===== src/rtl/seg_pipe_adder_pkg.sv =====
// Shared constants and parameter helpers for the segmented pipelined adder.
package seg_pipe_adder_pkg;

    localparam int unsigned DEF_WIDTH    = 64;
    localparam int unsigned DEF_SEGMENTS = 2;

    function automatic int unsigned slice_width(input int unsigned width,
                                                input int unsigned segments);
        return width / segments;
    endfunction

    function automatic bit params_ok(input int unsigned width,
                                     input int unsigned segments);
        return (segments >= 1) && (segments <= 8) && ((width % segments) == 0);
    endfunction

endpackage


===== src/rtl/seg_pipe_adder_if.sv =====
// Operand/result bundle for seg_pipe_adder.
interface seg_pipe_adder_if #(
    parameter int unsigned WIDTH = 64
);
    logic             in_vld;
    logic [WIDTH-1:0] op0;
    logic [WIDTH-1:0] op1;
    logic             out_vld;
    logic [WIDTH-1:0] sum;
    logic             cout;

    modport master (output in_vld, op0, op1, input out_vld, sum, cout);
    modport slave  (input in_vld, op0, op1, output out_vld, sum, cout);
endinterface


===== src/rtl/seg_add_stage.sv =====
// One carry-chain slice: adds slice IDX with the incoming carry and forwards
// operands and partial sum to the next slice.
module seg_add_stage
    import seg_pipe_adder_pkg::*;
#(
    parameter int unsigned WIDTH    = DEF_WIDTH,
    parameter int unsigned SEGMENTS = DEF_SEGMENTS,
    parameter int unsigned IDX      = 0
) (
    input  logic             clk,
    input  logic             rst_n,
    input  logic             vld_i,
    input  logic             cy_i,
    input  logic [WIDTH-1:0] a_i,
    input  logic [WIDTH-1:0] b_i,
    input  logic [WIDTH-1:0] s_i,
    output logic             vld_o,
    output logic             cy_o,
    output logic [WIDTH-1:0] a_o,
    output logic [WIDTH-1:0] b_o,
    output logic [WIDTH-1:0] s_o
);

    localparam int unsigned SW = slice_width(WIDTH, SEGMENTS);
    localparam int unsigned LO = IDX * SW;

    logic [SW:0]      slice_sum;
    logic             vld_d, vld_q;
    logic             cy_d, cy_q;
    logic [WIDTH-1:0] a_d, a_q;
    logic [WIDTH-1:0] b_d, b_q;
    logic [WIDTH-1:0] s_d, s_q;

    // Valid always advances; data only loads with a valid so outputs hold across bubbles.
    always_comb begin
        slice_sum = {1'b0, a_i[LO +: SW]} + {1'b0, b_i[LO +: SW]} + {{SW{1'b0}}, cy_i};
        vld_d     = vld_i;
        cy_d      = cy_q;
        a_d       = a_q;
        b_d       = b_q;
        s_d       = s_q;
        if (vld_i) begin
            cy_d           = slice_sum[SW];
            a_d            = a_i;
            b_d            = b_i;
            s_d            = s_i;
            s_d[LO +: SW]  = slice_sum[SW-1:0];
        end
    end

    always_ff @(posedge clk or negedge rst_n) begin
        if (!rst_n) begin
            vld_q <= 1'b0;
            cy_q  <= 1'b0;
            a_q   <= '0;
            b_q   <= '0;
            s_q   <= '0;
        end else begin
            vld_q <= vld_d;
            cy_q  <= cy_d;
            a_q   <= a_d;
            b_q   <= b_d;
            s_q   <= s_d;
        end
    end

    assign vld_o = vld_q;
    assign cy_o  = cy_q;
    assign a_o   = a_q;
    assign b_o   = b_q;
    assign s_o   = s_q;

endmodule


===== src/rtl/seg_pipe_adder.sv =====
// Pipelined unsigned adder: SEGMENTS registered slices, one add per cycle,
// result SEGMENTS edges after the operands are sampled.
module seg_pipe_adder
    import seg_pipe_adder_pkg::*;
#(
    parameter int unsigned WIDTH    = DEF_WIDTH,
    parameter int unsigned SEGMENTS = DEF_SEGMENTS
) (
    input  logic           clk,
    input  logic           rst_n,
    seg_pipe_adder_if.slave bus
);

    if (!params_ok(WIDTH, SEGMENTS)) begin : g_bad_params
        $error("seg_pipe_adder: SEGMENTS must be 1..8 and divide WIDTH");
    end

    logic             vld_p [SEGMENTS+1];
    logic             cy_p  [SEGMENTS+1];
    logic [WIDTH-1:0] a_p   [SEGMENTS+1];
    logic [WIDTH-1:0] b_p   [SEGMENTS+1];
    logic [WIDTH-1:0] s_p   [SEGMENTS+1];

    assign vld_p[0] = bus.in_vld;
    assign cy_p[0]  = 1'b0;
    assign a_p[0]   = bus.op0;
    assign b_p[0]   = bus.op1;
    assign s_p[0]   = '0;

    for (genvar g = 0; g < SEGMENTS; g++) begin : g_stage
        seg_add_stage #(
            .WIDTH    (WIDTH),
            .SEGMENTS (SEGMENTS),
            .IDX      (g)
        ) u_stage (
            .clk   (clk),
            .rst_n (rst_n),
            .vld_i (vld_p[g]),
            .cy_i  (cy_p[g]),
            .a_i   (a_p[g]),
            .b_i   (b_p[g]),
            .s_i   (s_p[g]),
            .vld_o (vld_p[g+1]),
            .cy_o  (cy_p[g+1]),
            .a_o   (a_p[g+1]),
            .b_o   (b_p[g+1]),
            .s_o   (s_p[g+1])
        );
    end

    // Operand copies leaving the last slice are fully consumed; sink them.
    logic unused_ops;
    assign unused_ops = ^{a_p[SEGMENTS], b_p[SEGMENTS]};

    assign bus.out_vld = vld_p[SEGMENTS];
    assign bus.sum     = s_p[SEGMENTS];
    assign bus.cout    = cy_p[SEGMENTS];

endmodule


===== src/flat_wrapper.sv =====
// flat-port wrapper written by rule: the top's interface ports become plain ports
module seg_pipe_adder_flat import seg_pipe_adder_pkg::*;
#(
    parameter int unsigned WIDTH    = DEF_WIDTH,
    parameter int unsigned SEGMENTS = DEF_SEGMENTS
)
  (clk, rst_n, bus_in_vld, bus_op0, bus_op1, bus_out_vld, bus_sum, bus_cout);
  seg_pipe_adder_if #(.WIDTH(WIDTH)) bus_i ();
  input  logic clk;
  input  logic rst_n;
  input wire logic [$bits(bus_i.in_vld)-1:0] bus_in_vld;
  input wire logic [$bits(bus_i.op0)-1:0] bus_op0;
  input wire logic [$bits(bus_i.op1)-1:0] bus_op1;
  output wire logic [$bits(bus_i.out_vld)-1:0] bus_out_vld;
  output wire logic [$bits(bus_i.sum)-1:0] bus_sum;
  output wire logic [$bits(bus_i.cout)-1:0] bus_cout;
  assign bus_i.in_vld = bus_in_vld;
  assign bus_i.op0 = bus_op0;
  assign bus_i.op1 = bus_op1;
  assign bus_out_vld = bus_i.out_vld;
  assign bus_sum = bus_i.sum;
  assign bus_cout = bus_i.cout;
  seg_pipe_adder #(.WIDTH(WIDTH), .SEGMENTS(SEGMENTS)) u_core (.clk(clk), .rst_n(rst_n), .bus(bus_i));
endmodule

===== config.mk =====
export PLATFORM = ihp-sg13g2
export DESIGN_NAME = seg_pipe_adder_flat
export DESIGN_NICKNAME = d
export VERILOG_FILES = /design/src/rtl/seg_pipe_adder_pkg.sv /design/src/rtl/seg_pipe_adder_if.sv /design/src/rtl/seg_add_stage.sv /design/src/rtl/seg_pipe_adder.sv /design/src/flat_wrapper.sv
export SDC_FILE = /design/constraint.sdc
export NUM_CORES = 1
export LEC_CHECK = 0
export ABC_AREA = 1
export BUFFER_PORTS_ARGS = -buffer_cell sg13g2_buf_2
export CAP_MARGIN = 5
export CORE_UTILIZATION = 38
export DETAILED_ROUTE_END_ITERATION = 8
export GPL_ROUTABILITY_DRIVEN = 0
export PLACE_DENSITY = 0.65
export SLEW_MARGIN = 40
export SYNTH_ARGS = -nofsm -noshare
export SYNTH_HDL_FRONTEND = slang
export SYNTH_SLANG_ARGS = --single-unit

===== constraint.sdc =====
create_clock -name clk -period 2.3 [get_ports clk]
set_clock_uncertainty 0.05 [all_clocks]
set_input_delay 0 -clock clk [delete_from_list [all_inputs] [get_ports clk]]
set_output_delay 0 -clock clk [all_outputs]
set_load 0.03 [all_outputs]

==> results of run 1 <==
-- cell type report --
| class | count | area share |
|---|---|---|
| clock inverters | 4 | 0.000936 |
| flip-flops and latches | 164 | 0.345 |
| repair buffers | 516 | 0.245 |
| clock buffers | 49 | 0.0646 |
| inverters | 122 | 0.0289 |
| multi-input cells | 762 | 0.315 |
-- per-stage QoR --
| stage | hold slack, ps | total power, W | setup TNS, ps | cell area (um^2) |
|---|---|---|---|---|
| after floorplan | -17.8 | 0.00548 | 0 | 16300 |
| after global placement | 118 | 0.00604 | 0 | 18300 |
| after detailed placement | 120 | 0.00606 | -117 | 18300 |
| after CTS | 0.408 | 0.00942 | 0 | 23200 |
| after global routing | 19.6 | 0.00978 | -2040 | 23300 |
| final | 6.09 | 0.00940 | -208 | 23300 |
-- registers in the layout, summed over array words and instances, names as in the netlist --
name,count
u_core.g_stage.u_stage.cy_o,2
u_core.g_stage.u_stage.vld_o,2
u_core.g_stage.u_stage.s_o,96
u_core.g_stage.u_stage.a_o,32
u_core.g_stage.u_stage.b_o,32
-- logic make-up after synthesis --
logic type	Yosys count
multiplexers	50
AO/OA/AOI/OAI	164
flip-flops	164
XOR/XNOR	60
AND/OR/NAND/NOR	488
buffers and inverters	153
-- what timing repair did --
| item | CTS | global route |
|---|---|---|
| endpoints found under the hold margin | 97 | 1 |
| gates resized for setup | 4 | 22 |
| setup buffers | 66 | 24 |
| endpoints found under the setup margin | 5 | 19 |
| hold buffers | 176 | 1 |
| pin swaps | 4 | 11 |
-- critical path, delay by kind of cell, from the launching register on --
kind,cells,cell delay [ps]
AO/OA/AOI/OAI,5,520
buffers and inverters,1,70
XOR/XNOR,2,220
flip-flops,1,180
AND/OR/NAND/NOR,21,1200
-- final timing paths --
check / depth (start not counted) / startpoint / to
setup / recovery: 29 / u_core.g_stage[0].u_stage.a_o[32] / u_core.g_stage[1].u_stage.s_o[58]
hold / removal: 3 / bus_in_vld / u_core.g_stage[0].u_stage.a_o[41]
setup reg to reg: 29 / u_core.g_stage[0].u_stage.a_o[32] / u_core.g_stage[1].u_stage.s_o[58]
hold reg to reg: 2 / u_core.g_stage[1].u_stage.s_o[51] / u_core.g_stage[1].u_stage.s_o[51]
max in group asynchronous: 4 / rst_n / u_core.g_stage[1].u_stage.s_o[61]
min in group asynchronous: 2 / rst_n / u_core.g_stage[1].u_stage.s_o[25]
-- metal layers --
layer	track usage	share of wire	vias up	wire, um
Metal4	0.00493	0.029	2	1050
Metal5	0	0.000028	-	1
Metal3	0.127	0.42	139	15300
Metal1	-	-	4608	-
Metal2	0.203	0.55	3750	19700
-- power breakdown --
group / total (W) / internal (W) / switching [W]
Sequential: 0.00454 / 0.00436 / 0.000173
Clock: 0.00299 / 0.00206 / 0.000921
Combinational: 0.00188 / 0.000893 / 0.000982
Total: 0.00940 / 0.00732 / 0.00208
-- cell usage in the layout, fill, tap and decap left out, types with 3 or more instances in the layout --
cell type and n:
buf_2 206, xnor2_1 20, dlygate4sd3_1 172, nand2b_1 5, o21ai_1 53, nand2_2 94, nor2_1 128, or2_1 13
nor2b_1 4, a21oi_1 107, inv_1 123, nand2_1 199, dfrbpq_1 163, nor3_1 3, buf_16 16, mux2_1 50
buf_8 35, xor2_1 40, buf_1 136, or2_2 12, nand3_1 26
==> flow_metrics.env, run 1 <==
export IMPL_grt_pass1_wl_um=56500
export IMPL_postRouteAntennaNets=0
export IMPL_violations="max-fanout violations, negative setup slack"
export IMPL_vias=8499
export IMPL_syn_to_final_growth_pct=43.1
export IMPL_synth_top_area_share=0.494
export IMPL_slew_headroom=0.902
export IMPL_dpl_hpwl_um=26200
export IMPL_grt_util_all_layers=0.0819
export IMPL_grt_pass1_vias=9063
export IMPL_period_needed_ps=2360
export IMPL_synth_flop_cell="dfrbpq_1"
export IMPL_avgSynthCellArea_um2=15.1
export IMPL_worst_slew_pin_slew_ps=246
export IMPL_slowest_stage="dfrbpq_1"
export IMPL_synth_cell_types=27
export IMPL_cts_path_max_buffers=3
export IMPL_fill_cells=2288
export IMPL_routedWlPerCell_um=22.3
export IMPL_leakagePower_nw=1370
export IMPL_final_cells=1617
export IMPL_dieArea_um2=58500
export IMPL_clock_sinks=164
export IMPL_setup_violations=5
export IMPL_synth_most_common_cell="nand2_1"
export IMPL_fp_dieW_um=242
export IMPL_firstDrtPassIters=5
export IMPL_ys_warn_count=1
export IMPL_post_route_util=0.552
export IMPL_nNetsFinal=1746
export IMPL_layout_setup_ws_ps=-61.3
export IMPL_fmax_ghz=0.424
export IMPL_drc=0
export IMPL_synth_simple_area_share=0.246
export IMPL_cts_made_buffers=49
export IMPL_drv_cap=0
export IMPL_ff_latch_area_um2=8040
export IMPL_hold_viol=0
export IMPL_cp_arrival_ps=2550
export IMPL_multiInputGateArea_um2=7320
export IMPL_worstPathRequired_ps=2490
export IMPL_vias_per_cell=5.26
export IMPL_yosysTopAreaCell="dfrbpq_1"
export IMPL_endpoint_kind="flop"
export IMPL_critPathMostFrequentCell="nand2_2"
export IMPL_worstSetupPathType="flop to flop"
export IMPL_cts_tree="done"
export IMPL_drv_fanout=1
export IMPL_post_route_period_util=1.03
export IMPL_slowest_delay_ps=180
export IMPL_ys_top_cells_by_count="nand2_1 (212), dfrbpq_1 (164), nor2_1 (128)"
export IMPL_cts_htree_levels=5
export IMPL_taps=0
export IMPL_grt_start_max_net_pins=17
export IMPL_drive_gt1_frac=0.229
export IMPL_core_area_um2=42100
export IMPL_path_clk_slew_ps=30
export IMPL_ir_worst_vdd_mv=7.26
export IMPL_start_kind="flop"
export IMPL_clock_latency_ps=370
export IMPL_outcome="finished with violations"
export IMPL_io_buffers=196
export IMPL_start_util=0.386
export IMPL_dpl_cell_count=1322
export IMPL_routed_wirelength_um=36000
export IMPL_synth_comb_area_leader="simple AND/OR/NAND/NOR gates"
export IMPL_antenna_found_initial=0
export IMPL_synthCells=1079
export IMPL_seq_area_frac_synth=0.494
export IMPL_row_count=54
export IMPL_fp_dieH_um=242
export IMPL_place_ws_ps=-44.8
export IMPL_crit_fanout=4
export IMPL_synth_xor_area_frac=0.0536
export IMPL_maxSlewViolCount=0
export IMPL_clock_root_buffer="buf_8"
export IMPL_insertedDiodeCount=0
export IMPL_yosys_top_cells_area="dfrbpq_1 (49%), nand2_1 (9.5%), a21oi_1 (6.0%)"
export IMPL_syn_num_nets=1210
export IMPL_ys_ff_latch=164
export IMPL_p_per_area_nw_per_um2=404
export IMPL_syn_cell_area_um2=16300
export IMPL_synth_compound_area_frac=0.0924
export IMPL_ios=197
export IMPL_synthMuxAreaShare=0.0558
export IMPL_rsz0062_at_grt="true"
export IMPL_drtIter0Drc=413
export IMPL_r2r_setup_slack_ps=-60
export IMPL_hp_class="primary input to flop"
export IMPL_overflow=0
No activity file was read; power rests on OpenSTA's default activity.
==> inputs of run 2 (changes only) <==
--- a/config.mk
+++ b/config.mk
@@ -11,8 +11,10 @@
 export CORE_UTILIZATION = 38
 export DETAILED_ROUTE_END_ITERATION = 8
 export GPL_ROUTABILITY_DRIVEN = 0
-export PLACE_DENSITY = 0.65
+export HOLD_SLACK_MARGIN = 0.08
+export PLACE_DENSITY = 0.64
 export SLEW_MARGIN = 40
 export SYNTH_ARGS = -nofsm -noshare
 export SYNTH_HDL_FRONTEND = slang
+export SYNTH_HIERARCHICAL = 1
 export SYNTH_SLANG_ARGS = --single-unit
==> run 2 against run 1 <==
  * Largest cell class unchanged
  * Sequential share of layout area down 0.88 points
  * Critical path depth rose by 1
  * Critical path type unchanged
  * Sequential cell count is the same
  * Register-to-register slack got worse by 120 ps
  * Cell count up 1.9%
  * Synthesized cell count did not move
  * The run still ends with max-fanout violations, negative setup slack unresolved
  * Routed wire length up 1.3%
  * Core utilization rose by 1.1 points
  * Non-clock buffer count grew 32
  * Clock-buffer cell count stayed put
  * Die area increased by 1.4%
==> flow_metrics.env, run 2 <==
export IMPL_hold_path_end="u_core/g_stage[0].u_stage/s_o[20]"
export IMPL_fp_dieW_um=244
export IMPL_vias_per_cell=5.17
export IMPL_fill_cells=2237
export IMPL_post_route_period_util=1.08
export IMPL_grt_pass1_wl_um=56100
export IMPL_endpoint_kind="flop"
export IMPL_worstPathRequired_ps=2500
export IMPL_ios=197
export IMPL_clock_sinks=164
export IMPL_ys_warn_count=6
export IMPL_worstSetupPathType="flop to flop"
export IMPL_ir_worst_vdd_mv=5.29
export IMPL_firstDrtPassIters=5
export IMPL_grt_pass1_vias=8782
export IMPL_rsz0062_at_grt="true"
export IMPL_maxSlewViolCount=0
export IMPL_largest_register_ffs=96
export IMPL_slew_headroom=0.907
export IMPL_dpl_hpwl_um=25900
export IMPL_r2r_setup_slack_ps=-180
export IMPL_cts_tree="done"
export IMPL_io_buffers=196
export IMPL_drive_gt1_frac=0.220
export IMPL_mostFrequentLayoutCells="buf_2 (212), dlygate4sd3_1 (181), nand2_1 (170), dfrbpq_1 (161), buf_1 (153)"
export IMPL_clock_latency_ps=370
export IMPL_overflow=0
export IMPL_period_needed_ps=2480
export IMPL_drc=0
export IMPL_slowest_delay_ps=210
export IMPL_worst_slew_pin_slew_ps=234
export IMPL_avgSynthCellArea_um2=15.3
export IMPL_wl_metal3_um=15400
export IMPL_fp_dieH_um=244
export IMPL_routed_wirelength_um=36500
export IMPL_setup_violations=7
export IMPL_critPathMostFrequentCell="nand2_2"
export IMPL_core_area_um2=42400
export IMPL_final_common_cell="buf_2"
export IMPL_p_per_area_nw_per_um2=400
export IMPL_path_clk_slew_ps=20
export IMPL_r2r_end="u_core/g_stage[1].u_stage/s_o[58]"
export IMPL_fmax_ghz=0.404
export IMPL_cts_path_max_buffers=3
export IMPL_outcome="finished with violations"
export IMPL_crit_fanout=3
export IMPL_start_kind="flop"
export IMPL_cts_made_buffers=49
export IMPL_rr_startpoint="u_core/g_stage[0].u_stage/cy_o"
export IMPL_drv_cap=0
export IMPL_start_util=0.389
export IMPL_taps=0
export IMPL_min_from="bus_op1[19]"
export IMPL_hold_viol=0
export IMPL_layout_setup_ws_ps=-178
export IMPL_cp_arrival_ps=2680
export IMPL_wl_metal4_um=873
export IMPL_holdWs_ps=62.6
export IMPL_drv_fanout=1
export IMPL_violations="max-fanout violations, negative setup slack"
export IMPL_grt_util_all_layers=0.0807
export IMPL_drtIter0Drc=445
export IMPL_dieArea_um2=59300
export IMPL_nNetsFinal=1776
export IMPL_vias=8510
export IMPL_leakagePower_nw=1370
export IMPL_ff2ff_path_depth=30
export IMPL_cts_htree_levels=5
export IMPL_clock_root_buffer="buf_8"
export IMPL_power_w=0.00957
export IMPL_min_path_cells=8
export IMPL_postRouteAntennaNets=0
export IMPL_drt_metal2_wl_um=20200
export IMPL_antenna_found_initial=0
export IMPL_routedWlPerCell_um=22.2
export IMPL_row_count=54
export IMPL_grt_start_max_net_pins=17
export IMPL_syn_cell_area_um2=16500
export IMPL_insertedDiodeCount=0
export IMPL_synthCells=1079
export IMPL_slowest_stage="dfrbpq_2"
export IMPL_hp_class="primary input to flop"
export IMPL_syn_to_final_growth_pct=44.6
==> run 2: changes by cell type in the layout (fill, tap and decap cells not counted), moves of 12 or more <==
| cell | before | now |
|---|---|---|
| mux2_1 | 50 | 96 |
| o21ai_1 | 53 | 17 |
| or2_2 | 12 | 0 |
| or2_1 | 13 | 0 |
| nand3_1 | 26 | 40 |
| nand2_1 | 199 | 170 |
| inv_1 | 123 | 142 |
| nor2_1 | 128 | 146 |
| buf_1 | 136 | 153 |
==> run 2: area by class of cell <==
type                            instances  area [um^2]  share of cell area
Sequential cell                       164         8040               0.336
Multi-Input combinational cell        736         7480               0.313
Timing Repair Buffer                  548         6020               0.252
Clock buffer                           49         1500              0.0630
Inverter                              144          813              0.0340
Clock inverter                          4         21.8            0.000911
Tie cell                                2         14.5            0.000608
==> run 2: layer usage <==
metal | up-vias | part of all wire | GRT usage
Metal2 | 3705 | 0.55 | 0.205
Metal3 | 146 | 0.42 | 0.125
Metal4 | 0 | 0.024 | 0.000736
Metal5 | - | 0 | 0
Metal1 | 4659 | - | -
==> run 2: where the power goes <==
group | internal [W] | switching [W]
Sequential | 0.00439 | 0.000194
Clock | 0.00207 | 0.000919
Combinational | 0.000984 | 0.00101
==> run 2: what timing repair did <==
item                       in CTS  in global routing
setup buffers                  51                 24
setup endpoints to repair       8                 22
hold buffers                  186                  3
hold endpoints to repair      112                  1
gates resized for setup         7                 43
pin swaps                       4                 16
==> run 2: per-stage QoR <==
stage | util | setup TNS [ps] | setup slack, ps | cells | area [um^2]
global placement | 0.444 | -85.6 | -18.4 | 1355 | 18800
global route | 0.563 | -3270 | -365 | 1647 | 23900
finish | 0.563 | -958 | -178 | 1647 | 23900
floorplan | - | 0 | 78.9 | 1080 | 16500
CTS | 0.561 | -362 | -60.4 | 1645 | 23800
detailed placement | 0.444 | -509 | -90.0 | 1355 | 18800
==> run 2: how the worst max path moves through the flow <==
stage | from | slack [ps] | endpoint | cells past startpoint
2_1_floorplan | u_core/g_stage[0].u_stage/cy_o | 80 | u_core/g_stage[1].u_stage/s_o[60] | 29
3_3_place_gp | u_core/g_stage[0].u_stage/cy_o | -20 | u_core/g_stage[1].u_stage/s_o[60] | 29
3_5_place_dp | u_core/g_stage[0].u_stage/cy_o | -90 | u_core/g_stage[1].u_stage/s_o[62] | 29
4_1_cts | u_core/g_stage[0].u_stage/b_o[32] | -60 | u_core/g_stage[1].u_stage/s_o[62] | 29
5_1_grt | u_core/g_stage[0].u_stage/b_o[32] | -360 | u_core/g_stage[1].u_stage/cy_o | 29
6_report | u_core/g_stage[0].u_stage/cy_o | -180 | u_core/g_stage[1].u_stage/s_o[58] | 30
==> run 2: worst max-delay path: cells and delay by family, from the launching register on <==
family          cells  cell delay (ps)
compound gates      4              480
buf+inv             2              100
flops               1              210
simple gates       24             1490
